The PDK used here is IHP SG13G2 with a modified .lib file: the timing, capacitance and power values were changed, while the .lef, .gds and wire RC files are unchanged. All results below are for the modified .lib, and differ from what the original PDK gives.

$ cat src/rtl/axi4_master_bridge_if.sv
// -----------------------------------------------------------------------------
// axi4_master_bridge_if
//   AXI4 bus bundle between the core-side bridge and the platform responder.
//   Signal names and widths match the top-level io_master_* bus.
//
//   Channels:
//     AW : awvalid/awready, awid[3:0], awaddr[31:0], awlen[7:0], awsize[2:0],
//          awburst[1:0]
//     W  : wvalid/wready, wdata[31:0], wstrb[3:0], wlast
//     B  : bvalid/bready, bid[3:0], bresp[1:0]
//     AR : arvalid/arready, arid[3:0], araddr[31:0], arlen[7:0], arsize[2:0],
//          arburst[1:0]
//     R  : rvalid/rready, rid[3:0], rdata[31:0], rresp[1:0], rlast
//
//   Handshake rule for every channel: a transfer happens on a rising clock
//   edge where both valid and ready are 1. A source holds valid and payload
//   stable until that edge; a sink may raise or drop ready freely.
//
//   Modports: master (the bridge), slave (the memory responder).
// -----------------------------------------------------------------------------
interface axi4_master_bridge_if;
   logic        io_master_awvalid;
   logic        io_master_awready;
   logic [3:0]  io_master_awid;
   logic [31:0] io_master_awaddr;
   logic [7:0]  io_master_awlen;
   logic [2:0]  io_master_awsize;
   logic [1:0]  io_master_awburst;

   logic        io_master_wvalid;
   logic        io_master_wready;
   logic [31:0] io_master_wdata;
   logic [3:0]  io_master_wstrb;
   logic        io_master_wlast;

   logic        io_master_bvalid;
   logic        io_master_bready;
   logic [3:0]  io_master_bid;
   logic [1:0]  io_master_bresp;

   logic        io_master_arvalid;
   logic        io_master_arready;
   logic [3:0]  io_master_arid;
   logic [31:0] io_master_araddr;
   logic [7:0]  io_master_arlen;
   logic [2:0]  io_master_arsize;
   logic [1:0]  io_master_arburst;

   logic        io_master_rvalid;
   logic        io_master_rready;
   logic [3:0]  io_master_rid;
   logic [31:0] io_master_rdata;
   logic [1:0]  io_master_rresp;
   logic        io_master_rlast;

   modport master (
      output io_master_awvalid, io_master_awid, io_master_awaddr, io_master_awlen,
             io_master_awsize, io_master_awburst,
      input  io_master_awready,
      output io_master_wvalid, io_master_wdata, io_master_wstrb, io_master_wlast,
      input  io_master_wready,
      input  io_master_bvalid, io_master_bid, io_master_bresp,
      output io_master_bready,
      output io_master_arvalid, io_master_arid, io_master_araddr, io_master_arlen,
             io_master_arsize, io_master_arburst,
      input  io_master_arready,
      input  io_master_rvalid, io_master_rid, io_master_rdata, io_master_rresp,
             io_master_rlast,
      output io_master_rready
   );

   modport slave (
      input  io_master_awvalid, io_master_awid, io_master_awaddr, io_master_awlen,
             io_master_awsize, io_master_awburst,
      output io_master_awready,
      input  io_master_wvalid, io_master_wdata, io_master_wstrb, io_master_wlast,
      output io_master_wready,
      output io_master_bvalid, io_master_bid, io_master_bresp,
      input  io_master_bready,
      input  io_master_arvalid, io_master_arid, io_master_araddr, io_master_arlen,
             io_master_arsize, io_master_arburst,
      output io_master_arready,
      output io_master_rvalid, io_master_rid, io_master_rdata, io_master_rresp,
             io_master_rlast,
      input  io_master_rready
   );
endinterface

$ cat src/rtl/axi4_master_bridge.sv
// -----------------------------------------------------------------------------
// axi4_master_bridge
//   Turns a simple core-side request/response port into AXI4 transactions:
//   single-beat 32-bit writes, single-beat or INCR-burst 32-bit reads, one
//   transaction outstanding at a time.
//
//   Optional feature macro: AXI_BRIDGE_ALIGN_CHECK_EN
//     defined   : requests with req_addr[1:0] != 0 are rejected locally with a
//                 single error response and no bus traffic.
//     undefined : addresses are forwarded unmodified.
//
//   Ports:
//     clock, reset (async, active-low)
//     req_valid/req_ready, req_write, req_addr, req_wdata, req_wstrb, req_len
//                 request port; req_len is read beats minus 1
//     rsp_valid, rsp_data, rsp_last, rsp_err
//                 one-cycle response pulse per read beat or per write; no
//                 backpressure, the consumer must take every pulse
//     dbg_state   current FSM state (IDLE=0 RADDR=1 RDATA=2 WREQ=3 WRESP=4)
//     bus         AXI4 master modport (io_master_*)
//
//   Request handshake: a request is taken on a rising edge with
//   req_valid & req_ready. req_ready is 1 only in IDLE, and drops for the
//   cycle in which the final rsp_valid pulse is shown.
// -----------------------------------------------------------------------------
module axi4_master_bridge #(
   parameter logic [3:0] AXI_ID  = 4'h0,
   parameter logic [7:0] MAX_LEN = 8'd15
) (
   input  logic                        clock,
   input  logic                        reset,
   input  logic                        req_valid,
   output logic                        req_ready,
   input  logic                        req_write,
   input  logic [31:0]                 req_addr,
   input  logic [31:0]                 req_wdata,
   input  logic [3:0]                  req_wstrb,
   input  logic [7:0]                  req_len,
   output logic                        rsp_valid,
   output logic [31:0]                 rsp_data,
   output logic                        rsp_last,
   output logic                        rsp_err,
   output logic [2:0]                  dbg_state,
   axi4_master_bridge_if.master        bus
);

   typedef enum logic [2:0] {
      IDLE  = 3'd0,
      RADDR = 3'd1,
      RDATA = 3'd2,
      WREQ  = 3'd3,
      WRESP = 3'd4
   } state_t;

   state_t      state;

   logic        ar_valid;
   logic [31:0] ar_addr;
   logic [7:0]  ar_len;
   logic        r_ready;
   logic        aw_valid;
   logic [31:0] aw_addr;
   logic        w_valid;
   logic [31:0] w_data;
   logic [3:0]  w_strb;
   logic        b_ready;

   logic [7:0]  len_q;
   logic        write_q;
   logic [7:0]  beat_cnt;
   logic        aw_done;
   logic        w_done;

   // Constant AXI attributes: 4-byte beats, INCR bursts, single-beat writes.
   assign bus.io_master_awid    = AXI_ID;
   assign bus.io_master_arid    = AXI_ID;
   assign bus.io_master_awsize  = 3'b010;
   assign bus.io_master_arsize  = 3'b010;
   assign bus.io_master_awburst = 2'b01;
   assign bus.io_master_arburst = 2'b01;
   assign bus.io_master_awlen   = 8'd0;
   assign bus.io_master_wlast   = 1'b1;

   assign bus.io_master_arvalid = ar_valid;
   assign bus.io_master_araddr  = ar_addr;
   assign bus.io_master_arlen   = ar_len;
   assign bus.io_master_rready  = r_ready;
   assign bus.io_master_awvalid = aw_valid;
   assign bus.io_master_awaddr  = aw_addr;
   assign bus.io_master_wvalid  = w_valid;
   assign bus.io_master_wdata   = w_data;
   assign bus.io_master_wstrb   = w_strb;
   assign bus.io_master_bready  = b_ready;

   assign dbg_state = state;

   // Response IDs carry no information for a single-outstanding master.
   logic unused_ids;
   assign unused_ids = ^{bus.io_master_rid, bus.io_master_bid, write_q};

   logic misaligned;
`ifdef AXI_BRIDGE_ALIGN_CHECK_EN
   assign misaligned = (req_addr[1:0] != 2'b00);
`else
   assign misaligned = 1'b0;
`endif

   logic aw_hs;
   logic w_hs;
   logic cnt_hit;
   logic r_final;

   assign aw_hs   = aw_valid & bus.io_master_awready;
   assign w_hs    = w_valid & bus.io_master_wready;
   assign cnt_hit = (beat_cnt == len_q);
   // A burst ends on whichever comes first: responder's rlast or our count.
   assign r_final = bus.io_master_rlast | cnt_hit;

   always_ff @(posedge clock or negedge reset) begin
      if (!reset) begin
         state     <= IDLE;
         req_ready <= 1'b1;
         rsp_valid <= 1'b0;
         rsp_data  <= 32'd0;
         rsp_last  <= 1'b0;
         rsp_err   <= 1'b0;
         ar_valid  <= 1'b0;
         ar_addr   <= 32'd0;
         ar_len    <= 8'd0;
         r_ready   <= 1'b0;
         aw_valid  <= 1'b0;
         aw_addr   <= 32'd0;
         w_valid   <= 1'b0;
         w_data    <= 32'd0;
         w_strb    <= 4'd0;
         b_ready   <= 1'b0;
         len_q     <= 8'd0;
         write_q   <= 1'b0;
         beat_cnt  <= 8'd0;
         aw_done   <= 1'b0;
         w_done    <= 1'b0;
      end else begin
         // Response outputs are single-cycle pulses.
         rsp_valid <= 1'b0;
         rsp_data  <= 32'd0;
         rsp_last  <= 1'b0;
         rsp_err   <= 1'b0;

         case (state)
            IDLE: begin
               if (!req_ready) begin
                  // This is the cycle showing the final response; reopen next.
                  req_ready <= 1'b1;
               end else if (req_valid) begin
                  req_ready <= 1'b0;
                  write_q   <= req_write;
                  len_q     <= req_len;
                  if (misaligned || (!req_write && (req_len > MAX_LEN))) begin
                     rsp_valid <= 1'b1;
                     rsp_err   <= 1'b1;
                     rsp_last  <= 1'b1;
                  end else if (req_write) begin
                     aw_addr  <= req_addr;
                     w_data   <= req_wdata;
                     w_strb   <= req_wstrb;
                     aw_valid <= 1'b1;
                     w_valid  <= 1'b1;
                     aw_done  <= 1'b0;
                     w_done   <= 1'b0;
                     state    <= WREQ;
                  end else begin
                     ar_addr  <= req_addr;
                     ar_len   <= req_len;
                     ar_valid <= 1'b1;
                     state    <= RADDR;
                  end
               end
            end

            RADDR: begin
               if (bus.io_master_arready) begin
                  ar_valid <= 1'b0;
                  r_ready  <= 1'b1;
                  beat_cnt <= 8'd0;
                  state    <= RDATA;
               end
            end

            RDATA: begin
               if (bus.io_master_rvalid) begin
                  rsp_valid <= 1'b1;
                  rsp_data  <= bus.io_master_rdata;
                  // Flag a length disagreement on the closing beat only.
                  rsp_err   <= (bus.io_master_rresp != 2'b00) |
                               (r_final & (bus.io_master_rlast != cnt_hit));
                  beat_cnt  <= beat_cnt + 8'd1;
                  if (r_final) begin
                     rsp_last <= 1'b1;
                     r_ready  <= 1'b0;
                     state    <= IDLE;
                  end
               end
            end

            WREQ: begin
               if (aw_hs) begin
                  aw_valid <= 1'b0;
                  aw_done  <= 1'b1;
               end
               if (w_hs) begin
                  w_valid <= 1'b0;
                  w_done  <= 1'b1;
               end
               // Handshakes may land in either order or together.
               if ((aw_done | aw_hs) && (w_done | w_hs)) begin
                  aw_done <= 1'b0;
                  w_done  <= 1'b0;
                  b_ready <= 1'b1;
                  state   <= WRESP;
               end
            end

            WRESP: begin
               if (bus.io_master_bvalid) begin
                  b_ready   <= 1'b0;
                  rsp_valid <= 1'b1;
                  rsp_last  <= 1'b1;
                  rsp_err   <= (bus.io_master_bresp != 2'b00);
                  state     <= IDLE;
               end
            end

            default: begin
               state <= IDLE;
            end
         endcase
      end
   end

endmodule
$ cat src/flat_wrapper.sv
// flat-port wrapper written by rule: the top's interface ports become plain ports
module axi4_master_bridge_flat 
#(
   parameter logic [3:0] AXI_ID  = 4'h0,
   parameter logic [7:0] MAX_LEN = 8'd15
)
  (clock, reset, req_valid, req_ready, req_write, req_addr, req_wdata, req_wstrb, req_len, rsp_valid, rsp_data, rsp_last, rsp_err, dbg_state, bus_io_master_awvalid, bus_io_master_awid, bus_io_master_awaddr, bus_io_master_awlen, bus_io_master_awsize, bus_io_master_awburst, bus_io_master_awready, bus_io_master_wvalid, bus_io_master_wdata, bus_io_master_wstrb, bus_io_master_wlast, bus_io_master_wready, bus_io_master_bvalid, bus_io_master_bid, bus_io_master_bresp, bus_io_master_bready, bus_io_master_arvalid, bus_io_master_arid, bus_io_master_araddr, bus_io_master_arlen, bus_io_master_arsize, bus_io_master_arburst, bus_io_master_arready, bus_io_master_rvalid, bus_io_master_rid, bus_io_master_rdata, bus_io_master_rresp, bus_io_master_rlast, bus_io_master_rready);
  axi4_master_bridge_if bus_i ();
  input  logic clock;
  input  logic reset;
  input  logic req_valid;
  output logic req_ready;
  input  logic req_write;
  input  logic [31:0] req_addr;
  input  logic [31:0] req_wdata;
  input  logic [3:0] req_wstrb;
  input  logic [7:0] req_len;
  output logic rsp_valid;
  output logic [31:0] rsp_data;
  output logic rsp_last;
  output logic rsp_err;
  output logic [2:0] dbg_state;
  output wire logic [$bits(bus_i.io_master_awvalid)-1:0] bus_io_master_awvalid;
  output wire logic [$bits(bus_i.io_master_awid)-1:0] bus_io_master_awid;
  output wire logic [$bits(bus_i.io_master_awaddr)-1:0] bus_io_master_awaddr;
  output wire logic [$bits(bus_i.io_master_awlen)-1:0] bus_io_master_awlen;
  output wire logic [$bits(bus_i.io_master_awsize)-1:0] bus_io_master_awsize;
  output wire logic [$bits(bus_i.io_master_awburst)-1:0] bus_io_master_awburst;
  input wire logic [$bits(bus_i.io_master_awready)-1:0] bus_io_master_awready;
  output wire logic [$bits(bus_i.io_master_wvalid)-1:0] bus_io_master_wvalid;
  output wire logic [$bits(bus_i.io_master_wdata)-1:0] bus_io_master_wdata;
  output wire logic [$bits(bus_i.io_master_wstrb)-1:0] bus_io_master_wstrb;
  output wire logic [$bits(bus_i.io_master_wlast)-1:0] bus_io_master_wlast;
  input wire logic [$bits(bus_i.io_master_wready)-1:0] bus_io_master_wready;
  input wire logic [$bits(bus_i.io_master_bvalid)-1:0] bus_io_master_bvalid;
  input wire logic [$bits(bus_i.io_master_bid)-1:0] bus_io_master_bid;
  input wire logic [$bits(bus_i.io_master_bresp)-1:0] bus_io_master_bresp;
  output wire logic [$bits(bus_i.io_master_bready)-1:0] bus_io_master_bready;
  output wire logic [$bits(bus_i.io_master_arvalid)-1:0] bus_io_master_arvalid;
  output wire logic [$bits(bus_i.io_master_arid)-1:0] bus_io_master_arid;
  output wire logic [$bits(bus_i.io_master_araddr)-1:0] bus_io_master_araddr;
  output wire logic [$bits(bus_i.io_master_arlen)-1:0] bus_io_master_arlen;
  output wire logic [$bits(bus_i.io_master_arsize)-1:0] bus_io_master_arsize;
  output wire logic [$bits(bus_i.io_master_arburst)-1:0] bus_io_master_arburst;
  input wire logic [$bits(bus_i.io_master_arready)-1:0] bus_io_master_arready;
  input wire logic [$bits(bus_i.io_master_rvalid)-1:0] bus_io_master_rvalid;
  input wire logic [$bits(bus_i.io_master_rid)-1:0] bus_io_master_rid;
  input wire logic [$bits(bus_i.io_master_rdata)-1:0] bus_io_master_rdata;
  input wire logic [$bits(bus_i.io_master_rresp)-1:0] bus_io_master_rresp;
  input wire logic [$bits(bus_i.io_master_rlast)-1:0] bus_io_master_rlast;
  output wire logic [$bits(bus_i.io_master_rready)-1:0] bus_io_master_rready;
  assign bus_io_master_awvalid = bus_i.io_master_awvalid;
  assign bus_io_master_awid = bus_i.io_master_awid;
  assign bus_io_master_awaddr = bus_i.io_master_awaddr;
  assign bus_io_master_awlen = bus_i.io_master_awlen;
  assign bus_io_master_awsize = bus_i.io_master_awsize;
  assign bus_io_master_awburst = bus_i.io_master_awburst;
  assign bus_i.io_master_awready = bus_io_master_awready;
  assign bus_io_master_wvalid = bus_i.io_master_wvalid;
  assign bus_io_master_wdata = bus_i.io_master_wdata;
  assign bus_io_master_wstrb = bus_i.io_master_wstrb;
  assign bus_io_master_wlast = bus_i.io_master_wlast;
  assign bus_i.io_master_wready = bus_io_master_wready;
  assign bus_i.io_master_bvalid = bus_io_master_bvalid;
  assign bus_i.io_master_bid = bus_io_master_bid;
  assign bus_i.io_master_bresp = bus_io_master_bresp;
  assign bus_io_master_bready = bus_i.io_master_bready;
  assign bus_io_master_arvalid = bus_i.io_master_arvalid;
  assign bus_io_master_arid = bus_i.io_master_arid;
  assign bus_io_master_araddr = bus_i.io_master_araddr;
  assign bus_io_master_arlen = bus_i.io_master_arlen;
  assign bus_io_master_arsize = bus_i.io_master_arsize;
  assign bus_io_master_arburst = bus_i.io_master_arburst;
  assign bus_i.io_master_arready = bus_io_master_arready;
  assign bus_i.io_master_rvalid = bus_io_master_rvalid;
  assign bus_i.io_master_rid = bus_io_master_rid;
  assign bus_i.io_master_rdata = bus_io_master_rdata;
  assign bus_i.io_master_rresp = bus_io_master_rresp;
  assign bus_i.io_master_rlast = bus_io_master_rlast;
  assign bus_io_master_rready = bus_i.io_master_rready;
  axi4_master_bridge #(.AXI_ID(AXI_ID), .MAX_LEN(MAX_LEN)) u_core (.clock(clock), .reset(reset), .req_valid(req_valid), .req_ready(req_ready), .req_write(req_write), .req_addr(req_addr), .req_wdata(req_wdata), .req_wstrb(req_wstrb), .req_len(req_len), .rsp_valid(rsp_valid), .rsp_data(rsp_data), .rsp_last(rsp_last), .rsp_err(rsp_err), .dbg_state(dbg_state), .bus(bus_i));
endmodule
$ cat config.mk
export PLATFORM = ihp-sg13g2
export DESIGN_NAME = axi4_master_bridge_flat
export DESIGN_NICKNAME = d
export VERILOG_FILES = /design/src/rtl/axi4_master_bridge_if.sv /design/src/rtl/axi4_master_bridge.sv /design/src/flat_wrapper.sv
export SDC_FILE = /design/constraint.sdc
export NUM_CORES = 1
export LEC_CHECK = 0
export ABC_AREA = 1
export BUFFER_PORTS_ARGS = -buffer_cell sg13g2_buf_4
export CAP_MARGIN = 40
export CORE_UTILIZATION = 53
export DETAILED_ROUTE_END_ITERATION = 16
export LIB_FILES = /design/modified/sg13g2_stdcell_typ_1p20V_25C.lib
export PLACE_DENSITY = 0.92
export SLEW_MARGIN = 20
export SYNTH_ARGS = -nofsm -noshare
export SYNTH_HDL_FRONTEND = slang
export SYNTH_SLANG_ARGS = --single-unit
$ cat constraint.sdc
create_clock -name clock -period 3.5 [get_ports clock]
set_input_delay 0.7 -clock clock [delete_from_list [all_inputs] [get_ports clock]]
set_output_delay 0.7 -clock clock [all_outputs]
set_load 0.1 [all_outputs]
$ cat ihp-sg13g2_excerpts/config.mk
# Some lines of ihp-sg13g2/config.mk
# A value set with ?= is a default, which the design's own settings replace.
export DONT_USE_CELLS += \
sg13g2_lgcp_1 \
sg13g2_sighold \
sg13g2_slgcp_1 \
sg13g2_dfrbp_2
export CORE_MARGIN ?= 17.5
export PLACE_DENSITY ?= 0.65
export MIN_ROUTING_LAYER    ?= Metal2
export MAX_ROUTING_LAYER    ?= Metal5
$ cat ihp-sg13g2_excerpts/tech.lef
# Some lines of ihp-sg13g2/lef/sg13g2_tech.lef
LAYER Metal1
  TYPE ROUTING ;
  DIRECTION HORIZONTAL ;
  PITCH 0.42 ;
  WIDTH 0.16 ;
END Metal1
LAYER Metal2
  TYPE ROUTING ;
  DIRECTION VERTICAL ;
  PITCH 0.48 ;
  WIDTH 0.20 ;
END Metal2
LAYER Metal3
  TYPE ROUTING ;
  DIRECTION HORIZONTAL ;
  PITCH 0.42 ;
  WIDTH 0.20 ;
END Metal3
LAYER Metal4
  TYPE ROUTING ;
  DIRECTION VERTICAL ;
  PITCH 0.48 ;
  WIDTH 0.20 ;
END Metal4
LAYER Metal5
  TYPE ROUTING ;
  DIRECTION HORIZONTAL ;
  PITCH 0.42 ;
  WIDTH 0.20 ;
END Metal5
# Some lines of ihp-sg13g2/lef/sg13g2_stdcell.lef
SITE CoreSite
  CLASS CORE ;
  SIZE 0.48 BY 3.78 ;
END CoreSite
$ cat ihp-sg13g2_excerpts/setRC.tcl
# Some lines of ihp-sg13g2/setRC.tcl
# Resistance in kohm and capacitance in pF, per um of wire. Final timing uses extracted values instead.
set_layer_rc -layer Metal2 -resistance 2.53519E-03 -capacitance 1.69121E-04
set_layer_rc -layer Metal3 -resistance 1.54329E-03 -capacitance 1.82832E-04
set_layer_rc -layer Metal4 -resistance 6.31424E-04 -capacitance 1.66454E-04
set_layer_rc -layer Metal5 -resistance 6.84051E-04 -capacitance 8.57431E-05
set_wire_rc -signal -resistance 2.07259E-03 -capacitance 1.73072E-04
set_wire_rc -clock -resistance 2.48603E-03 -capacitance 1.44812E-04
$ cat ihp-sg13g2_excerpts/modified/cells.lib
/* Modified .lib (not the original IHP SG13G2 values) */
/* An excerpt, not the whole library; the values are the modified ones that the flow read. Cells:
   for some kinds of gate, the type with the most instances after synthesis of run 1. It also covers
   part of the worst setup path after synthesis of run 1. Delay tables are given for some arcs of
   that path, cut to the rows and columns near its slews and loads. Where several tables fit an
   arc's edges, the slowest sets its delay; tables that set no delay on this path are left out. The
   other tables are samples, cut to their first index points. Other cells, attributes and tables are
   omitted. */
/* /design/modified/sg13g2_stdcell_typ_1p20V_25C.lib (modified) */
library (sg13g2_stdcell_typ_1p20V_25C) {
  delay_model : table_lookup;
  capacitive_load_unit (1,pf);
  leakage_power_unit : "1pW";
  time_unit : "1ns";
  voltage_unit : "1V";
  input_threshold_pct_fall : 50;
  input_threshold_pct_rise : 50;
  nom_voltage : 1.2;
  output_threshold_pct_fall : 50;
  output_threshold_pct_rise : 50;
  slew_lower_threshold_pct_fall : 20;
  slew_lower_threshold_pct_rise : 20;
  slew_upper_threshold_pct_fall : 80;
  slew_upper_threshold_pct_rise : 80;
  power_lut_template (POWER_7x7ds1) {
    variable_1 : input_transition_time;
    variable_2 : total_output_net_capacitance;
  }
  lu_table_template (TIMING_DELAY_7x7ds1) {
    variable_1 : input_net_transition;
    variable_2 : total_output_net_capacitance;
  }
  power_lut_template (passive_POWER_7x1ds1) {
    variable_1 : input_transition_time;
  }
  cell (sg13g2_a21oi_1) {
    area : 9.072;
    cell_leakage_power : 91.5816;
    pin (Y) {
      direction : "output";
      function : "!((A1*A2)+B1)";
      max_capacitance : 0.3;
      timing () {
        related_pin : "A1";
        timing_sense : negative_unate;
        timing_type : combinational;
        cell_rise (TIMING_DELAY_7x7ds1) {
          index_1 ("0.0186, 0.0966");
          index_2 ("0.001, 0.0234, 0.039");
          values ( \
            "0.0656743, 0.250184, 0.37623", \
            "0.101707, 0.295627, 0.422267" \
          );
        }
      }
    }
    pin (A1) {
      direction : "input";
      capacitance : 0.00220016;
    }
    pin (A2) {
      direction : "input";
      capacitance : 0.00222613;
    }
    pin (B1) {
      direction : "input";
      capacitance : 0.00210115;
    }
  }
  cell (sg13g2_and2_1) {
    area : 9.072;
    cell_leakage_power : 82.566;
    pin (X) {
      direction : "output";
      function : "(A*B)";
      max_capacitance : 0.3;
      timing () {
        related_pin : "A";
        timing_sense : positive_unate;
        timing_type : combinational;
        cell_rise (TIMING_DELAY_7x7ds1) {
          index_1 ("0.0186, 0.0966");
          index_2 ("0.001, 0.0234, 0.039");
          values ( \
            "0.0735902, 0.149941, 0.198451", \
            "0.109321, 0.186752, 0.235178" \
          );
        }
      }
    }
    pin (A) {
      direction : "input";
      capacitance : 0.00223745;
    }
    pin (B) {
      direction : "input";
      capacitance : 0.00223179;
    }
  }
  cell (sg13g2_buf_1) {
    area : 7.2576;
    cell_leakage_power : 57.3648;
    pin (X) {
      direction : "output";
      function : "A";
      max_capacitance : 0.3;
    }
    pin (A) {
      direction : "input";
      capacitance : 0.00226339;
    }
  }
  cell (sg13g2_buf_16) {
    area : 45.36;
    pin (X) {
      direction : "output";
      function : "A";
      max_capacitance : 4.8;
      timing () {
        related_pin : "A";
        timing_sense : positive_unate;
        timing_type : combinational;
        cell_rise (TIMING_DELAY_7x7ds1) {
          index_1 ("0.0186, 0.0966");
          index_2 ("0.001, 0.3744");
          values ( \
            "0.115297, 0.267681", \
            "0.192837, 0.347679" \
          );
        }
      }
    }
    pin (A) {
      direction : "input";
      capacitance : 0.0170499;
    }
  }
  cell (sg13g2_buf_4) {
    area : 14.5152;
    pin (X) {
      direction : "output";
      function : "A";
      max_capacitance : 1.2;
      timing () {
        related_pin : "A";
        timing_sense : positive_unate;
        timing_type : combinational;
        cell_rise (TIMING_DELAY_7x7ds1) {
          index_1 ("0.0186, 0.0966");
          index_2 ("0.001, 0.0936");
          values ( \
            "0.145977, 0.301732", \
            "0.231878, 0.390069" \
          );
        }
      }
    }
    pin (A) {
      direction : "input";
      capacitance : 0.00370215;
    }
  }
  cell (sg13g2_dfrbpq_1) {
    area : 48.9888;
    cell_leakage_power : 382.887;
    pin (Q) {
      direction : "output";
      function : "IQ";
      max_capacitance : 0.3;
      timing () {
        related_pin : "CLK";
        timing_sense : non_unate;
        timing_type : rising_edge;
        cell_rise (TIMING_DELAY_7x7ds1) {
          index_1 ("0.0186, 0.0966, 0.174");
          index_2 ("0.108, 0.18");
          values ( \
            "0.657049, 0.943864", \
            "0.711744, 0.998742", \
            "0.748449, 1.03533" \
          );
        }
      }
    }
    pin (CLK) {
      direction : "input";
      capacitance : 0.00238192;
      internal_power () {
        rise_power (passive_POWER_7x1ds1) {
          index_1 ("0.0186, 0.0966, 0.174");
          values ( \
            "0.0112677, 0.0108737, 0.0109006" \
          );
        }
      }
    }
    pin (D) {
      direction : "input";
      capacitance : 0.00122087;
    }
    pin (RESET_B) {
      direction : "input";
      capacitance : 0.00437453;
    }
    ff (IQ,IQN) {
      clear : "RESET_B'";
      clocked_on : "CLK";
      next_state : "D";
    }
  }
  cell (sg13g2_inv_1) {
    area : 5.4432;
    cell_leakage_power : 59.223;
    pin (Y) {
      direction : "output";
      function : "!(A)";
      max_capacitance : 0.3;
      timing () {
        related_pin : "A";
        timing_sense : negative_unate;
        timing_type : combinational;
        cell_rise (TIMING_DELAY_7x7ds1) {
          index_1 ("0.0186, 0.0966, 0.174");
          index_2 ("0.001, 0.0234");
          values ( \
            "0.024472, 0.101027", \
            "0.0474017, 0.151581", \
            "0.0588566, 0.191626" \
          );
        }
      }
    }
    pin (A) {
      direction : "input";
      capacitance : 0.00189252;
    }
  }
  cell (sg13g2_mux2_1) {
    area : 18.144;
    cell_leakage_power : 169.974;
    pin (X) {
      direction : "output";
      function : "(!S*A0)+(S*A1)";
      max_capacitance : 0.3;
      timing () {
        related_pin : "S";
        timing_sense : negative_unate;
        timing_type : combinational;
        when : "(A0 * !A1)";
        cell_fall (TIMING_DELAY_7x7ds1) {
          index_1 ("0.0186, 0.0966");
          index_2 ("0.001, 0.0234");
          values ( \
            "0.153854, 0.227199", \
            "0.190911, 0.264177" \
          );
        }
      }
      internal_power () {
        related_pin : "S";
        rise_power (POWER_7x7ds1) {
          index_1 ("0.0186, 0.0966");
          index_2 ("0.001, 0.0234");
          values ( \
            "0.00644451, 0.00671473", \
            "0.00637966, 0.00663618" \
          );
        }
      }
    }
    pin (A0) {
      direction : "input";
      capacitance : 0.00186297;
    }
    pin (A1) {
      direction : "input";
      capacitance : 0.00193269;
    }
    pin (S) {
      direction : "input";
      capacitance : 0.00338371;
    }
  }
  cell (sg13g2_nand2_1) {
    area : 7.2576;
    cell_leakage_power : 65.8089;
    pin (Y) {
      direction : "output";
      function : "!(A*B)";
      max_capacitance : 0.3;
      internal_power () {
        related_pin : "B";
        rise_power (POWER_7x7ds1) {
          index_1 ("0.0186, 0.0966, 0.174");
          index_2 ("0.001, 0.0234, 0.039");
          values ( \
            "0.00197569, 0.00212513, 0.00210013", \
            "0.00182118, 0.00198725, 0.00199251", \
            "0.00193902, 0.00192479, 0.00196238" \
          );
        }
      }
    }
    pin (A) {
      direction : "input";
      capacitance : 0.00242418;
    }
    pin (B) {
      direction : "input";
      capacitance : 0.00250162;
    }
  }
  cell (sg13g2_nand2_2) {
    area : 10.8864;
    pin (Y) {
      direction : "output";
      function : "!(A*B)";
      max_capacitance : 0.6;
      timing () {
        related_pin : "A";
        timing_sense : negative_unate;
        timing_type : combinational;
        cell_rise (TIMING_DELAY_7x7ds1) {
          index_1 ("0.0186, 0.0966, 0.174, 0.3294, 0.6408");
          index_2 ("0.001, 0.0468");
          values ( \
            "0.0271916, 0.115302", \
            "0.0518326, 0.172038", \
            "0.0637387, 0.216741", \
            "0.0780123, 0.286414", \
            "0.0931568, 0.386954" \
          );
        }
      }
    }
    pin (A) {
      direction : "input";
      capacitance : 0.00469696;
    }
    pin (B) {
      direction : "input";
      capacitance : 0.00479903;
    }
  }
  cell (sg13g2_nor2_1) {
    area : 7.2576;
    cell_leakage_power : 44.7787;
    pin (Y) {
      direction : "output";
      function : "!(A+B)";
      max_capacitance : 0.3;
    }
    pin (A) {
      direction : "input";
      capacitance : 0.00243254;
    }
    pin (B) {
      direction : "input";
      capacitance : 0.00233525;
    }
  }
  cell (sg13g2_nor2_2) {
    area : 10.8864;
    pin (Y) {
      direction : "output";
      function : "!(A+B)";
      max_capacitance : 0.3;
      timing () {
        related_pin : "A";
        timing_sense : negative_unate;
        timing_type : combinational;
        cell_fall (TIMING_DELAY_7x7ds1) {
          index_1 ("0.6408, 1.263");
          index_2 ("0.001, 0.0234, 0.039");
          values ( \
            "0.191815, 0.388948, 0.479988", \
            "0.249892, 0.526213, 0.657429" \
          );
        }
      }
      timing () {
        related_pin : "B";
        timing_sense : negative_unate;
        timing_type : combinational;
        cell_fall (TIMING_DELAY_7x7ds1) {
          index_1 ("0.0186, 0.0966");
          index_2 ("0.001, 0.0234, 0.039");
          values ( \
            "0.0351676, 0.0847465, 0.115798", \
            "0.0687673, 0.154949, 0.194803" \
          );
        }
      }
    }
    pin (A) {
      direction : "input";
      capacitance : 0.00464266;
    }
    pin (B) {
      direction : "input";
      capacitance : 0.00448346;
    }
  }
  cell (sg13g2_o21ai_1) {
    area : 9.072;
    cell_leakage_power : 92.4472;
    pin (Y) {
      direction : "output";
      function : "!((A1+A2)*B1)";
      max_capacitance : 0.3;
      timing () {
        related_pin : "A1";
        timing_sense : negative_unate;
        timing_type : combinational;
        cell_rise (TIMING_DELAY_7x7ds1) {
          index_1 ("0.0186, 0.0966, 0.174");
          index_2 ("0.001, 0.0234, 0.039");
          values ( \
            "0.0761993, 0.254935, 0.377322", \
            "0.108697, 0.291876, 0.414586", \
            "0.129828, 0.323492, 0.446651" \
          );
        }
      }
    }
    pin (A1) {
      direction : "input";
      capacitance : 0.00293325;
    }
    pin (A2) {
      direction : "input";
      capacitance : 0.00290632;
    }
    pin (B1) {
      direction : "input";
      capacitance : 0.00279238;
    }
  }
  cell (sg13g2_or2_1) {
    area : 9.072;
    cell_leakage_power : 62.0433;
    pin (X) {
      direction : "output";
      function : "(A+B)";
      max_capacitance : 0.3;
      timing () {
        related_pin : "A";
        timing_sense : positive_unate;
        timing_type : combinational;
        cell_rise (TIMING_DELAY_7x7ds1) {
          index_1 ("0.0186, 0.0966, 0.174");
          index_2 ("0.001, 0.0234, 0.039");
          values ( \
            "0.0698947, 0.151703, 0.20556", \
            "0.115978, 0.198435, 0.252357", \
            "0.145696, 0.229231, 0.283103" \
          );
        }
      }
    }
    pin (A) {
      direction : "input";
      capacitance : 0.00170344;
    }
    pin (B) {
      direction : "input";
      capacitance : 0.00158501;
    }
  }
  cell (sg13g2_tiehi) {
    area : 7.2576;
    cell_leakage_power : 55.1628;
    pin (L_HI) {
      direction : "output";
      function : "1";
    }
  }
  cell (sg13g2_xnor2_1) {
    area : 14.5152;
    cell_leakage_power : 87.6452;
    pin (Y) {
      direction : "output";
      function : "!(A^B)";
      max_capacitance : 0.3;
      timing () {
        related_pin : "A";
        timing_sense : non_unate;
        timing_type : combinational;
        cell_rise (TIMING_DELAY_7x7ds1) {
          index_1 ("0.0186, 0.0966");
          index_2 ("0.001, 0.0234");
          values ( \
            "0.0603797, 0.206921", \
            "0.090951, 0.242627" \
          );
        }
      }
    }
    pin (A) {
      direction : "input";
      capacitance : 0.00427256;
    }
    pin (B) {
      direction : "input";
      capacitance : 0.00386712;
    }
  }
}
(results with the modified .lib)
======== Word-level counts from Yosys, hierarchy flattened ========
Index checks and enable logic that the tools add are counted.
cells by class
  bitwise operators ....................... 9
  magnitude comparators ................... 1
  add/subtract/negate cells ............... 1
  mux-type cells .......................... 60
  reductions and logical operators ........ 22
  equality and inequality tests ........... 20
operator list
  kind                   number
  $mux W32               2
  $mux W1                35
  $reduce_and A6 Y1      5
  $mux W3                8
  $mux W8                2
  $pmux W8 S2            1
  $pmux W3 S5            1
  $ne A2 B2 Y1 const B   7
  $pmux W1 S2            7
  $reduce_bool A2 Y1     6
  $ne A2 B1 Y1 const B   5
  $reduce_and A5 Y1      2
  $pmux W1 S3            3
  $reduce_and A3 Y1      3
  $add A8 B1 Y8 const B  1
  $eq A8 B8 Y1           1
  $gt A8 B4 Y1 const B   1
  $reduce_and A8 Y1      1
  $eq A3 B2 Y1 const B   2
  $ne A3 B1 Y1 const B   2
  $or A1 B1 Y1           4
  $reduce_and A4 Y1      1
  $and A1 B1 Y1          3
  $eq A3 B1 Y1 const B   1
  other kinds (7)        9
word-level totals
  output and inout port bits .............. 179
  register bits after elaboration ......... 170
  bits of input ports ..................... 130
  word-level logic and storage cells ...... 133

======== Longest topological paths before layout ========
Gate-level depths: netlist of run 1.
  depth after elaboration ................. 6
  gate-level depth with buffers ........... 13
  mapped depth without buffers ............ 13

======== Worst setup path before layout of run 1 ========
No wires, ideal clock.
  path type ............................... register to register
  start point ............................. register u_core.state[0], in the netlist u_core.dbg_state[0]
  end point ............................... register u_core.w_data[22], in the netlist u_core.bus.io_master_wdata[22]
  clock period less this slack ............ 2,346 ps
  data arrival time ....................... 2,159 ps
  buffers on the path ..................... 4
  path slack .............................. 1,154 ps
  library setup time ...................... 187 ps
  stages on the path, launching flop included .. 10
  data required time ...................... 3,313 ps
  cell sequence ........................... dfrbpq_1 -> nor2_2 -> nand2_2 -> nor2_2 -> buf_8 -> nand2_2 -> buf_4 -> buf_16 -> buf_16 -> mux2_1
between the ends
  word-level cells in the longest chain between the ends .. 2
ends and longest elaborated chain
  item                                RTL line                   source
  start: declaration                  axi4_master_bridge.sv:55   state_t state;
  start signal: assignment            axi4_master_bridge.sv:121  state <= IDLE;
  start signal: assignment            axi4_master_bridge.sv:170  state <= WREQ;
  start signal: assignment            axi4_master_bridge.sv:175  state <= RADDR;
  $logic_not A3 Y1                    axi4_master_bridge.sv:149  case (state)
  $reduce_and A5 Y1 (no source line)  n/a
  end signal: assignment              axi4_master_bridge.sv:164  w_data <= req_wdata;
  end: declaration                    axi4_master_bridge.sv:64   logic [31:0] w_data;
No other way between the ends.
A chain may end at the register's enable or synchronous reset.

======== Worst setup path in the final report of run 1 ========
  start point ............................. register u_core.state[0], in the netlist u_core.dbg_state[0]
  end point ............................... register u_core.ar_addr[8], in the netlist u_core.bus.io_master_araddr[8]
between the ends
  word-level cells in the longest chain between the ends .. 2
ends and longest elaborated chain
  item                                RTL line                   source
  $logic_not A3 Y1                    axi4_master_bridge.sv:149
  $reduce_and A5 Y1 (no source line)  n/a
  end signal: assignment              axi4_master_bridge.sv:172  ar_addr <= req_addr;
  end: declaration                    axi4_master_bridge.sv:58   logic [31:0] ar_addr;
No other way between the ends.

======== Use of the excerpt's cells after synthesis of run 1 ========
instances and area
  cell                           number  area (um^2)
  dfrbpq_1                       170     8,328.1
  nand2_1                        137     994.3
  inv_1                          97      528.0
  o21ai_1                        73      662.3
  mux2_1                         44      798.3
  buf_1                          27      196.0
  nor2_1                         14      101.6
  xnor2_1                        9       130.6
  a21oi_1                        5       45.4
  and2_1                         5       45.4
  buf_16                         3       136.1
  buf_4                          3       43.5
  nand2_2                        2       21.8
  nor2_2                         2       21.8
  or2_1                          2       18.1
  tiehi                          1       7.3
  types not in the excerpt (11)  49      680.3
  total                          643     12,758.8

======== Worst setup path after synthesis of run 1, arc by arc ========
No wires, ideal clock.
launch
  path type ............................... register to register
  clock arrival at the launching flip-flop .. 0.0000 ns
arc by arc
  cell      pins    edges       input slew (ns)  fanout  output load (pF)  cell delay (ns)
  dfrbpq_1  CLK->Q  rise->rise  0.0000           6       0.1143            0.6692
  nor2_2    A->Y    rise->fall  0.6734           3       0.0094            0.2703
  nand2_2   A->Y    fall->rise  0.2143           2       0.0065            0.0876
  nor2_2    B->Y    rise->fall  0.0750           1       0.0084            0.0846
  buf_8     A->X    fall->fall  0.0799           7       0.0223            0.2057
  nand2_2   A->Y    fall->rise  0.0535           1       0.0039            0.0446
  buf_4     A->X    rise->rise  0.0334           4       0.0275            0.2070
  buf_16    A->X    rise->rise  0.0923           10      0.0938            0.2270
  buf_16    A->X    rise->rise  0.0821           10      0.0342            0.1922
  mux2_1    S->X    rise->fall  0.0522           1       0.0012            0.1706
at the end point
  data arrival time ....................... 2.1587 ns
  data required time ...................... 3.3130 ns
  path slack .............................. 1.1543 ns

(results with the modified .lib)
==> results of run 1 <==
## state kept, by name, indices dropped and copies added, names as in the netlist, 3 cells and up
register and count:
u_core.rsp_data 32, u_core.len_q 8, u_core.beat_cnt 8, u_core.bus.io_master_wstrb 4, u_core.bus.io_master_arlen 8, u_core.bus.io_master_awaddr 32
u_core.dbg_state 3, u_core.bus.io_master_araddr 32, u_core.bus.io_master_wdata 32
## repair_timing
action,CTS,global route
setup buffers,0,0
endpoints found under the hold margin,0,2
hold buffers,0,2
## final timing paths
check | to | from | cells after the start
max | u_core.bus.io_master_araddr[8] | u_core.dbg_state[0] | 7
max reg2reg | u_core.bus.io_master_araddr[8] | u_core.dbg_state[0] | 7
min reg2reg | u_core.bus.io_master_arlen[4] | u_core.bus.io_master_arlen[4] | 1
max in group asynchronous | u_core.bus.io_master_awaddr[30] | reset | 3
min | u_core.rsp_data[11] | bus_io_master_rdata[11] | 3
min in group asynchronous | u_core.rsp_data[2] | reset | 2
## stage by stage
step,instances,hold slack [ns],utilization
6_report,1028,0.0473,0.788
5_1_grt,1028,0.00375,0.788
4_1_cts,1026,0.0143,0.786
3_5_place_dp,967,0.379,0.718
3_3_place_gp,967,0.376,0.718
2_1_floorplan,668,0.376,-
## area by class of cell
cell class	instances	area, sq um	share of cell area
sequential	170	8330	0.452
timing repair buffer	352	4630	0.252
multi-input combinational	323	3130	0.170
clock buffer	59	1590	0.0866
inverter	97	528	0.0287
tie	27	196	0.0106
## cells in the final DEF (no fill, tap or decap)
cell type | netlist | routed
a221oi_1 | 1 | 1
o21ai_1 | 73 | 73
inv_1 | 97 | 97
nor3_1 | 5 | 5
xnor2_1 | 9 | 9
nor2b_1 | 1 | 1
nand2b_1 | 7 | 7
or2_1 | 2 | 2
buf_16 | 3 | 16
and3_1 | 2 | 2
nand2_1 | 137 | 137
nand3_1 | 10 | 10
nand4_1 | 2 | 2
nor2_1 | 14 | 14
buf_8 | 15 | 37
buf_2 | 3 | 16
nor2_2 | 2 | 2
a22oi_1 | 2 | 2
tiehi | 1 | 5
dfrbpq_1 | 170 | 170
and2_1 | 5 | 5
tielo | 1 | 22
buf_1 | 27 | 67
buf_4 | 3 | 273
a21oi_1 | 5 | 5
dlygate4sd3_1 | 0 | 2
nand2_2 | 2 | 2
mux2_1 | 44 | 44
## tightest hold or removal path: stages
cell and delay [ns]:
buf_4 0.11, nand2_1 0.05, inv_1 0.03
## logic make-up (layout without fill, tap and decap cells)
family                 count (synthesis)  in the layout  synth area share
AND/OR/NAND/NOR                      189            189             0.114
other                                  2             27           0.00114
flip-flops                           170            170             0.653
XOR/XNOR                               9              9            0.0102
multiplexers                          44             44            0.0626
buffers and inverters                148            508             0.101
AO/OA/AOI/OAI                         81             81            0.0583
## power breakdown
part / internal (W) / switching, W / total, W
logic: 0.000754 / 0.00265 / 0.00340
clock network: 0.00106 / 0.000613 / 0.00167
registers: 0.00359 / 0.000244 / 0.00384
total: 0.00541 / 0.00351 / 0.00892
## metal layers
layer,routed length [um],global-route usage,vias to the layer above
Metal2,17200,0.301,2613
Metal4,876,0.000989,0
Metal3,13900,0.180,164
Metal5,0,0,-
Metal1,-,-,2870
==> flow_metrics.tcl, run 1 <==
set metrics [dict create \
    drt-pass1-iter-count 5 \
    final_area_sq_mm 0.0184 \
    cts_tree "built" \
    path_class "flop to flop" \
    maxCapViolations 0 \
    ant_nets 0 \
    required_ns 4.18 \
    place_ws_ns 0.296 \
    synthCells 643 \
    r2r_slack_ns 0.59 \
    dp_hpwl_um 23800 \
    wl_per_cell_um 31.1 \
    cp_slowest_stage_delay_ns 0.68 \
    slew_viol_final 0 \
    seq_area_frac_synth 0.653 \
    p_per_area_mw_per_mm2 484 \
    cts-root-buf "buf_8" \
    postCtsResizedCells 0 \
    antenna_cells 0 \
    tightest_slew_ns 0.626 \
    worstSetupEndpointType "flop" \
    finalHoldViolations 0 \
    fp.dieArea_sq_mm 0.0362 \
    skew_ns 0.0155 \
    drv_fanout 1 \
    yosys.area.top_type "dfrbpq_1" \
    slowest_stage "nand3_1" \
    h-tree-depth 5 \
    synth_top_cells_by_area "dfrbpq_1 (65%), nand2_1 (7.8%), mux2_1 (6.3%)" \
    drive_above_1_share 0.337 \
    routed_wl_um 32000 \
    timing.critical_path.fanout_max 7 \
    drt_iter0_markers 416 \
    slew_headroom 0.750 \
    clk_pin_slew_ns 0.06 \
    track_usage 0.117 \
    dieHeight_um 190 \
    fin_crit_ns 2.91 \
    ys_ff_latch 170 \
    setup_ws_ns 0.590 \
    pin_count 309 \
    num-fill-cells 757 \
    gp_congestion 0.627 \
    synth-warning-count 1 \
    placed_area_sq_mm 0.0168 \
    path_cells "nor2_2 > nand2_2 > nor2_2 > nand3_1 > buf_1 > buf_1 > o21ai_1" \
    fmax_mhz 344 \
    cp_data_arrival_time_ns 3.59 \
    synth_top_area_frac 0.653 \
    post-synth-top-count-cell "dfrbpq_1" \
    leakage_nw 402 \
    rsz0062_at_grt "no" \
    path_buf_inv 2 \
    p_total_w 0.00892 \
    max-clock-path-buffers 3 \
    nets 1150 \
    overflow 0 \
    cp_top_family "simple AND/OR/NAND/NOR gates" \
    finalCritPeriodShare 0.831 \
    start_util 0.546 \
    ir_drop_mv 4.90 \
    drc 0 \
    numPortBuffers 273 \
    start_kind "flop" \
    rows 40 \
    setup_tns_ns 0 \
    run_status "finished with violations" \
    grt_pass1_vias 5821 \
    antenna_found_initial 0 \
    ys.flop_type "dfrbpq_1" \
    synthDistinctLibCells 27 \
    grt_pass1_wl_um 46800 \
    grt_max_degree 17 \
    failed_checks "fanout limit" \
    cts_buffers 49 \
    syn_area_per_cell_sq_um 19.8 \
    setup_viol 0 \
    cts.sinks 170 \
    clock_latency_ns 0.89 \
    vias_per_cell 5.49 \
    syn_area_sq_mm 0.0128 \
    vias 5647 \
    tap_cells 0 \
    synthTopCellsByCount "dfrbpq_1 (170), nand2_1 (137), inv_1 (97)" \
    syn_to_final_growth_pct 44.3 \
    coreArea_sq_mm 0.0234 \
    min_path_type "input port to flop" \
    die_width_um 190 \
]
Note: power is estimated with default switching activity, not from simulation.
==> inputs of run 2 (changes only) <==
- CORE_UTILIZATION: 53 -> 45
- PLACE_DENSITY: 0.92 -> 0.84
- clock period: 3.5 -> 2.5 ns (I/O delays scaled with it)
(results with the modified .lib)
==> run 2 against run 1 <==
Net effect: the run still ends with fanout limit unresolved; largest cell class unchanged; critical endpoint is now u_core.bus.io_master_awaddr[12]; register-to-register slack got worse by 0.42 ns; worst hold slack better by 0.0054 ns; worst setup slack worse by 0.42 ns; non-clock buffer count grew 115; sequential share of layout area decreased by 4.4 points; count of clock-buffer cells in the layout is the same; first-iteration DRC count shrank 18%; flip-flop and latch count unchanged; power rose by 42%; routed wire length increased by 14%; sequential power increased by 40%.
==> flow_metrics.tcl, run 2 (synthesized netlist as in run 1, its figures left out) <==
set metrics [dict create \
    fmax_mhz 429 \
    min_path_type "input port to flop" \
    numPlacedInstances 969 \
    drt-metal2-wl_um 20000 \
    hold_path_end "u_core.bus.io_master_rready" \
    nets 1265 \
    cp-startpoint "u_core.dbg_state[0]" \
    max-clock-path-buffers 3 \
    timing.rr.start "u_core.dbg_state[0]" \
    path_cells "nor2_2 > nand2_2 > nor2_2 > nand2_2 > buf_2 > buf_1 > nand2_1 > o21ai_1" \
    maxCapViolations 0 \
    leakage_nw 579 \
    clock_power_share 0.185 \
    rsz0062_at_grt "no" \
    swShare 0.395 \
    pin_count 309 \
    gp_congestion 0.617 \
    slowest_stage "buf_2" \
    final_cells 1143 \
    skew_ns 0.0160 \
    antenna_cells 0 \
    finalCritPeriodShare 0.932 \
    final_common_cell "buf_4" \
    cts_tree "built" \
    failed_checks "fanout limit" \
    worstSetupEndpointType "flop" \
    dp_hpwl_um 23400 \
    start_util 0.457 \
    cts.sinks 170 \
    tightest_slew_ns 0.459 \
    h-tree-depth 5 \
    drive_above_1_share 0.316 \
    overflow 0 \
    intPower_w 0.00766 \
    antenna_found_initial 0 \
    min_path_cells 3 \
    cp_data_arrival_time_ns 3.02 \
    clk_pin_slew_ns 0.06 \
    slew_headroom 0.817 \
    grt_max_degree 17 \
    fin_crit_ns 2.33 \
    start_kind "flop" \
    min-delay-start "bus_io_master_arready" \
    routed_wl_um 36600 \
    syn_to_final_growth_pct 60.0 \
    drc 0 \
    ir_drop_mv 6.43 \
    place_ws_ns 0.0186 \
    cp_slowest_stage_delay_ns 0.40 \
    clock_latency_ns 0.89 \
    fp.dieArea_sq_mm 0.0414 \
    rows 44 \
    dieHeight_um 203 \
    numPortBuffers 273 \
    finalHoldViolations 0 \
    r2r.worst_path.cells 8 \
    r2r-end "u_core.bus.io_master_awaddr[12]" \
    grt_pass1_wl_um 54100 \
    coreArea_sq_mm 0.0279 \
    layout_common_cells "buf_4 (274), dfrbpq_1 (168), nand2_1 (137), dlygate4sd3_1 (112), inv_1 (97)" \
    setup_ws_ns 0.169 \
    cts-root-buf "buf_8" \
    drv_fanout 1 \
    ant_nets 0 \
    setup_tns_ns 0 \
    wl_metal4_um 1560 \
    wl_metal3_um 15000 \
    die_width_um 203 \
    hold_ws_ns 0.0527 \
    setup_viol 0 \
    drt_iter0_markers 340 \
    pwr-share-comb 0.389 \
    required_ns 3.19 \
    post-route-util 0.731 \
    track_usage 0.118 \
    grt_pass1_vias 6601 \
    path_class "flop to flop" \
    drt-pass1-iter-count 5 \
    seqPwrFrac 0.426 \
    r2r_slack_ns 0.17 \
    switchingPower_w 0.00501 \
    cts_buffers 49 \
    highest_layer "Metal4" \
    tap_cells 0 \
    vias 6312 \
    p_per_area_mw_per_mm2 621 \
    slew_viol_final 0 \
    vias_per_cell 5.52 \
    run_status "finished with violations" \
    wl_per_cell_um 32.0 \
    timing.critical_path.fanout_max 8 \
]
## run 2: changes by cell type in the layout (fill, tap and decap cells not counted), sizes merged
| cell | before | now |
|---|---|---|
| buf | 409 | 414 |
| dlygate4sd3 | 2 | 112 |
## run 2: stage by stage
| stage | area [sq um] | power, W |
|---|---|---|
| global placement | 16900 | 0.0101 |
| CTS | 20400 | 0.0125 |
| detailed placement | 17000 | 0.0101 |
| finish | 20400 | 0.0127 |
| global route | 20400 | 0.0131 |
| floorplan | 12900 | 0.00892 |
## run 2: cell type report
type / count / area (sq um)
sequential: 170 / 8330
inverter: 97 / 528
timing repair buffer: 467 / 6630
clock buffer: 59 / 1590
tie: 27 / 196
multi-input combinational: 323 / 3130
fill: 981 / 7530
## run 2: what timing repair did
| item | in CTS | in global routing |
|---|---|---|
| endpoints found under the hold margin | 148 | 0 |
| gates resized for setup | 0 | 7 |
| hold buffers | 112 | 0 |
| setup endpoints to repair | 0 | 38 |
| setup buffers | 0 | 3 |
## run 2: how the worst max path moves through the flow
| stage | endpoint | slack, ns | depth (start not counted) |
|---|---|---|---|
| after floorplan | u_core.bus.io_master_wdata[22] | 0.15 | 9 |
| after global placement | u_core.bus.io_master_araddr[18] | 0.06 | 8 |
| after detailed placement | u_core.bus.io_master_araddr[24] | 0.02 | 7 |
| after CTS | u_core.bus.io_master_awaddr[12] | 0.1 | 7 |
| after global routing | u_core.bus.io_master_awaddr[12] | 0.002 | 8 |
| final | u_core.bus.io_master_awaddr[12] | 0.17 | 8 |
## run 2: routing by layer
metal / up-vias / GRT usage
Metal3: 216 / 0.170
Metal4: 0 / 0.00646
Metal2: 2998 / 0.312
Metal5: - / 0
Metal1: 3098 / -
## run 2: critical path, delay by kind of cell (launching register included)
kind,cells,cell delay [ns]
buf+inv,2,0.78
simple gates,5,0.93
flops,1,0.33
compound gates,1,0.09
## run 2: power by group through the flow
stage          registers (W)  clock network, W  logic, W
4_1_cts              0.00536           0.00234   0.00483
6_report             0.00539           0.00235   0.00493
3_5_place_dp         0.00542                 0   0.00472
3_3_place_gp         0.00539                 0   0.00467
5_1_grt              0.00546           0.00249   0.00512
2_1_floorplan        0.00809                 0  0.000833
==> inputs of run 3 (changes only) <==
- CTS_BUF_LIST: unset -> sg13g2_buf_8
(results with the modified .lib)
==> run 3 against run 2 <==
Net effect: the flow still finishes with violations (fanout limit); cell area down 6.7%; cell count is 5.3% lower; combinational power down 2%; critical path type unchanged; largest power group unchanged.
==> flow_metrics.tcl, run 3 (synthesized netlist as in run 1, its figures left out) <==
set metrics [dict create \
    run_status "finished with violations" \
    failed_checks "fanout limit" \
    antenna_cells 0 \
    switchingPower_w 0.00483 \
    cp_data_arrival_time_ns 2.85 \
    place_ws_ns 0.0186 \
    timing.critical_path.fanout_max 8 \
    start_kind "flop" \
    start_util 0.457 \
    worstSetupEndpointType "flop" \
    track_usage 0.104 \
    coreArea_sq_mm 0.0279 \
    dieHeight_um 203 \
    skew_ns 0.0288 \
    vias 5848 \
    ant_nets 0 \
    hold_ws_ns 0.0531 \
    grt_pass1_vias 6043 \
    leakage_nw 631 \
    swShare 0.401 \
    gp_congestion 0.617 \
    drt-pass1-iter-count 4 \
    finalHoldViolations 0 \
    post-route-util 0.682 \
    setup_ws_ns 0.185 \
    vias_per_cell 5.40 \
    die_width_um 203 \
    required_ns 3.03 \
    syn_to_final_growth_pct 49.3 \
    clock_latency_ns 0.74 \
    grt_max_degree 17 \
    dp_hpwl_um 23400 \
    numPortBuffers 273 \
    fmax_mhz 432 \
    fin_crit_ns 2.32 \
    layout_common_cells "buf_4 (275), dfrbpq_1 (169), nand2_1 (137), inv_1 (107), o21ai_1 (73)" \
    drive_above_1_share 0.323 \
    cts_tree "built" \
    clock_power_share 0.153 \
    routed_wl_um 33300 \
    ir_drop_mv 19.1 \
    clk_pin_slew_ns 0.07 \
    r2r_slack_ns 0.18 \
    p_per_area_mw_per_mm2 631 \
    max-clock-path-buffers 3 \
    tightest_slew_ns 0.475 \
    maxCapViolations 0 \
    setup_viol 0 \
    final_common_cell "buf_4" \
    nets 1204 \
    drv_fanout 1 \
    slew_headroom 0.811 \
    tap_cells 0 \
    path_class "flop to flop" \
    drt_iter0_markers 254 \
    p_total_w 0.0120 \
    rsz0062_at_grt "no" \
    cts-root-buf "buf_8" \
    setup_tns_ns 0 \
    seqPwrFrac 0.447 \
    antenna_found_initial 0 \
    overflow 0 \
    wl_per_cell_um 30.8 \
    pin_count 309 \
    grt_pass1_wl_um 47500 \
    finalCritPeriodShare 0.926 \
    h-tree-depth 5 \
    drc 0 \
    intPower_w 0.00720 \
    fp.dieArea_sq_mm 0.0414 \
    cts_buffers 49 \
    pwr-share-comb 0.400 \
    min_path_type "input port to flop" \
    cts.sinks 170 \
    slew_viol_final 0 \
    num-fill-cells 1138 \
    rows 44 \
]
-- run 3: cell types whose count changed in the layout (fill, tap and decap cells not counted), sizes merged --
cell,change
inv,+10
buf,-12
dlygate4sd3,-59
-- run 3: final timing paths --
path / start / end / depth (start not counted)
min in group asynchronous: reset / u_core.bus.io_master_araddr[12] / 1
max in group asynchronous: reset / u_core.bus.io_master_arlen[0] / 4
hold reg to reg: u_core.bus.io_master_arlen[5] / u_core.bus.io_master_arlen[5] / 1
setup reg to reg: u_core.dbg_state[0] / u_core.bus.io_master_awaddr[12] / 8
setup / recovery: u_core.dbg_state[0] / u_core.bus.io_master_awaddr[12] / 8
hold / removal: req_addr[6] / u_core.bus.io_master_awaddr[6] / 3
-- run 3: per-stage QoR --
step | instance area, sq um | std cells
final | 19100 | 1082
after global routing | 19100 | 1082
after CTS | 18700 | 1059
after detailed placement | 17000 | 969
after global placement | 16900 | 968
after floorplan | 12900 | 668
-- run 3: routing by layer --
layer / global-route usage / routed length (um)
Metal2: 0.260 / 18000
Metal4: 0.00409 / 938
Metal5: 0 / 0
Metal3: 0.161 / 14400
-- run 3: layout make-up --
class | count | area [sq um] | area share
Multi-Input combinational cell | 323 | 3130 | 0.164
Clock buffer | 49 | 1160 | 0.0607
Tie cell | 27 | 196 | 0.0103
Timing Repair Buffer | 406 | 5660 | 0.297
Clock inverter | 10 | 54.4 | 0.00286
Sequential cell | 170 | 8330 | 0.437
Inverter | 97 | 528 | 0.0277
-- run 3: what timing repair did --
item,in CTS,in global routing
setup buffers,0,1
endpoints found under the hold margin,31,23
resized for setup,0,7
hold buffers,31,22
setup endpoints to repair,0,44
-- run 3: critical path: stages (launching register included) --
cell      delay [ns]
dfrbpq_2        0.34
nor2_2          0.20
nand2_2         0.13
nor2_2          0.19
nand2_2         0.31
buf_2           0.38
buf_1           0.33
nand2_1         0.14
o21ai_1         0.09
-- run 3: power groups by stage --
| stage | Combinational, W | Clock [W] | Sequential (W) |
|---|---|---|---|
| global route | 0.00502 | 0.00198 | 0.00544 |
| floorplan | 0.000833 | 0 | 0.00809 |
| CTS | 0.00477 | 0.00184 | 0.00536 |
| detailed placement | 0.00472 | 0 | 0.00542 |
| finish | 0.00482 | 0.00184 | 0.00537 |
| global placement | 0.00467 | 0 | 0.00539 |
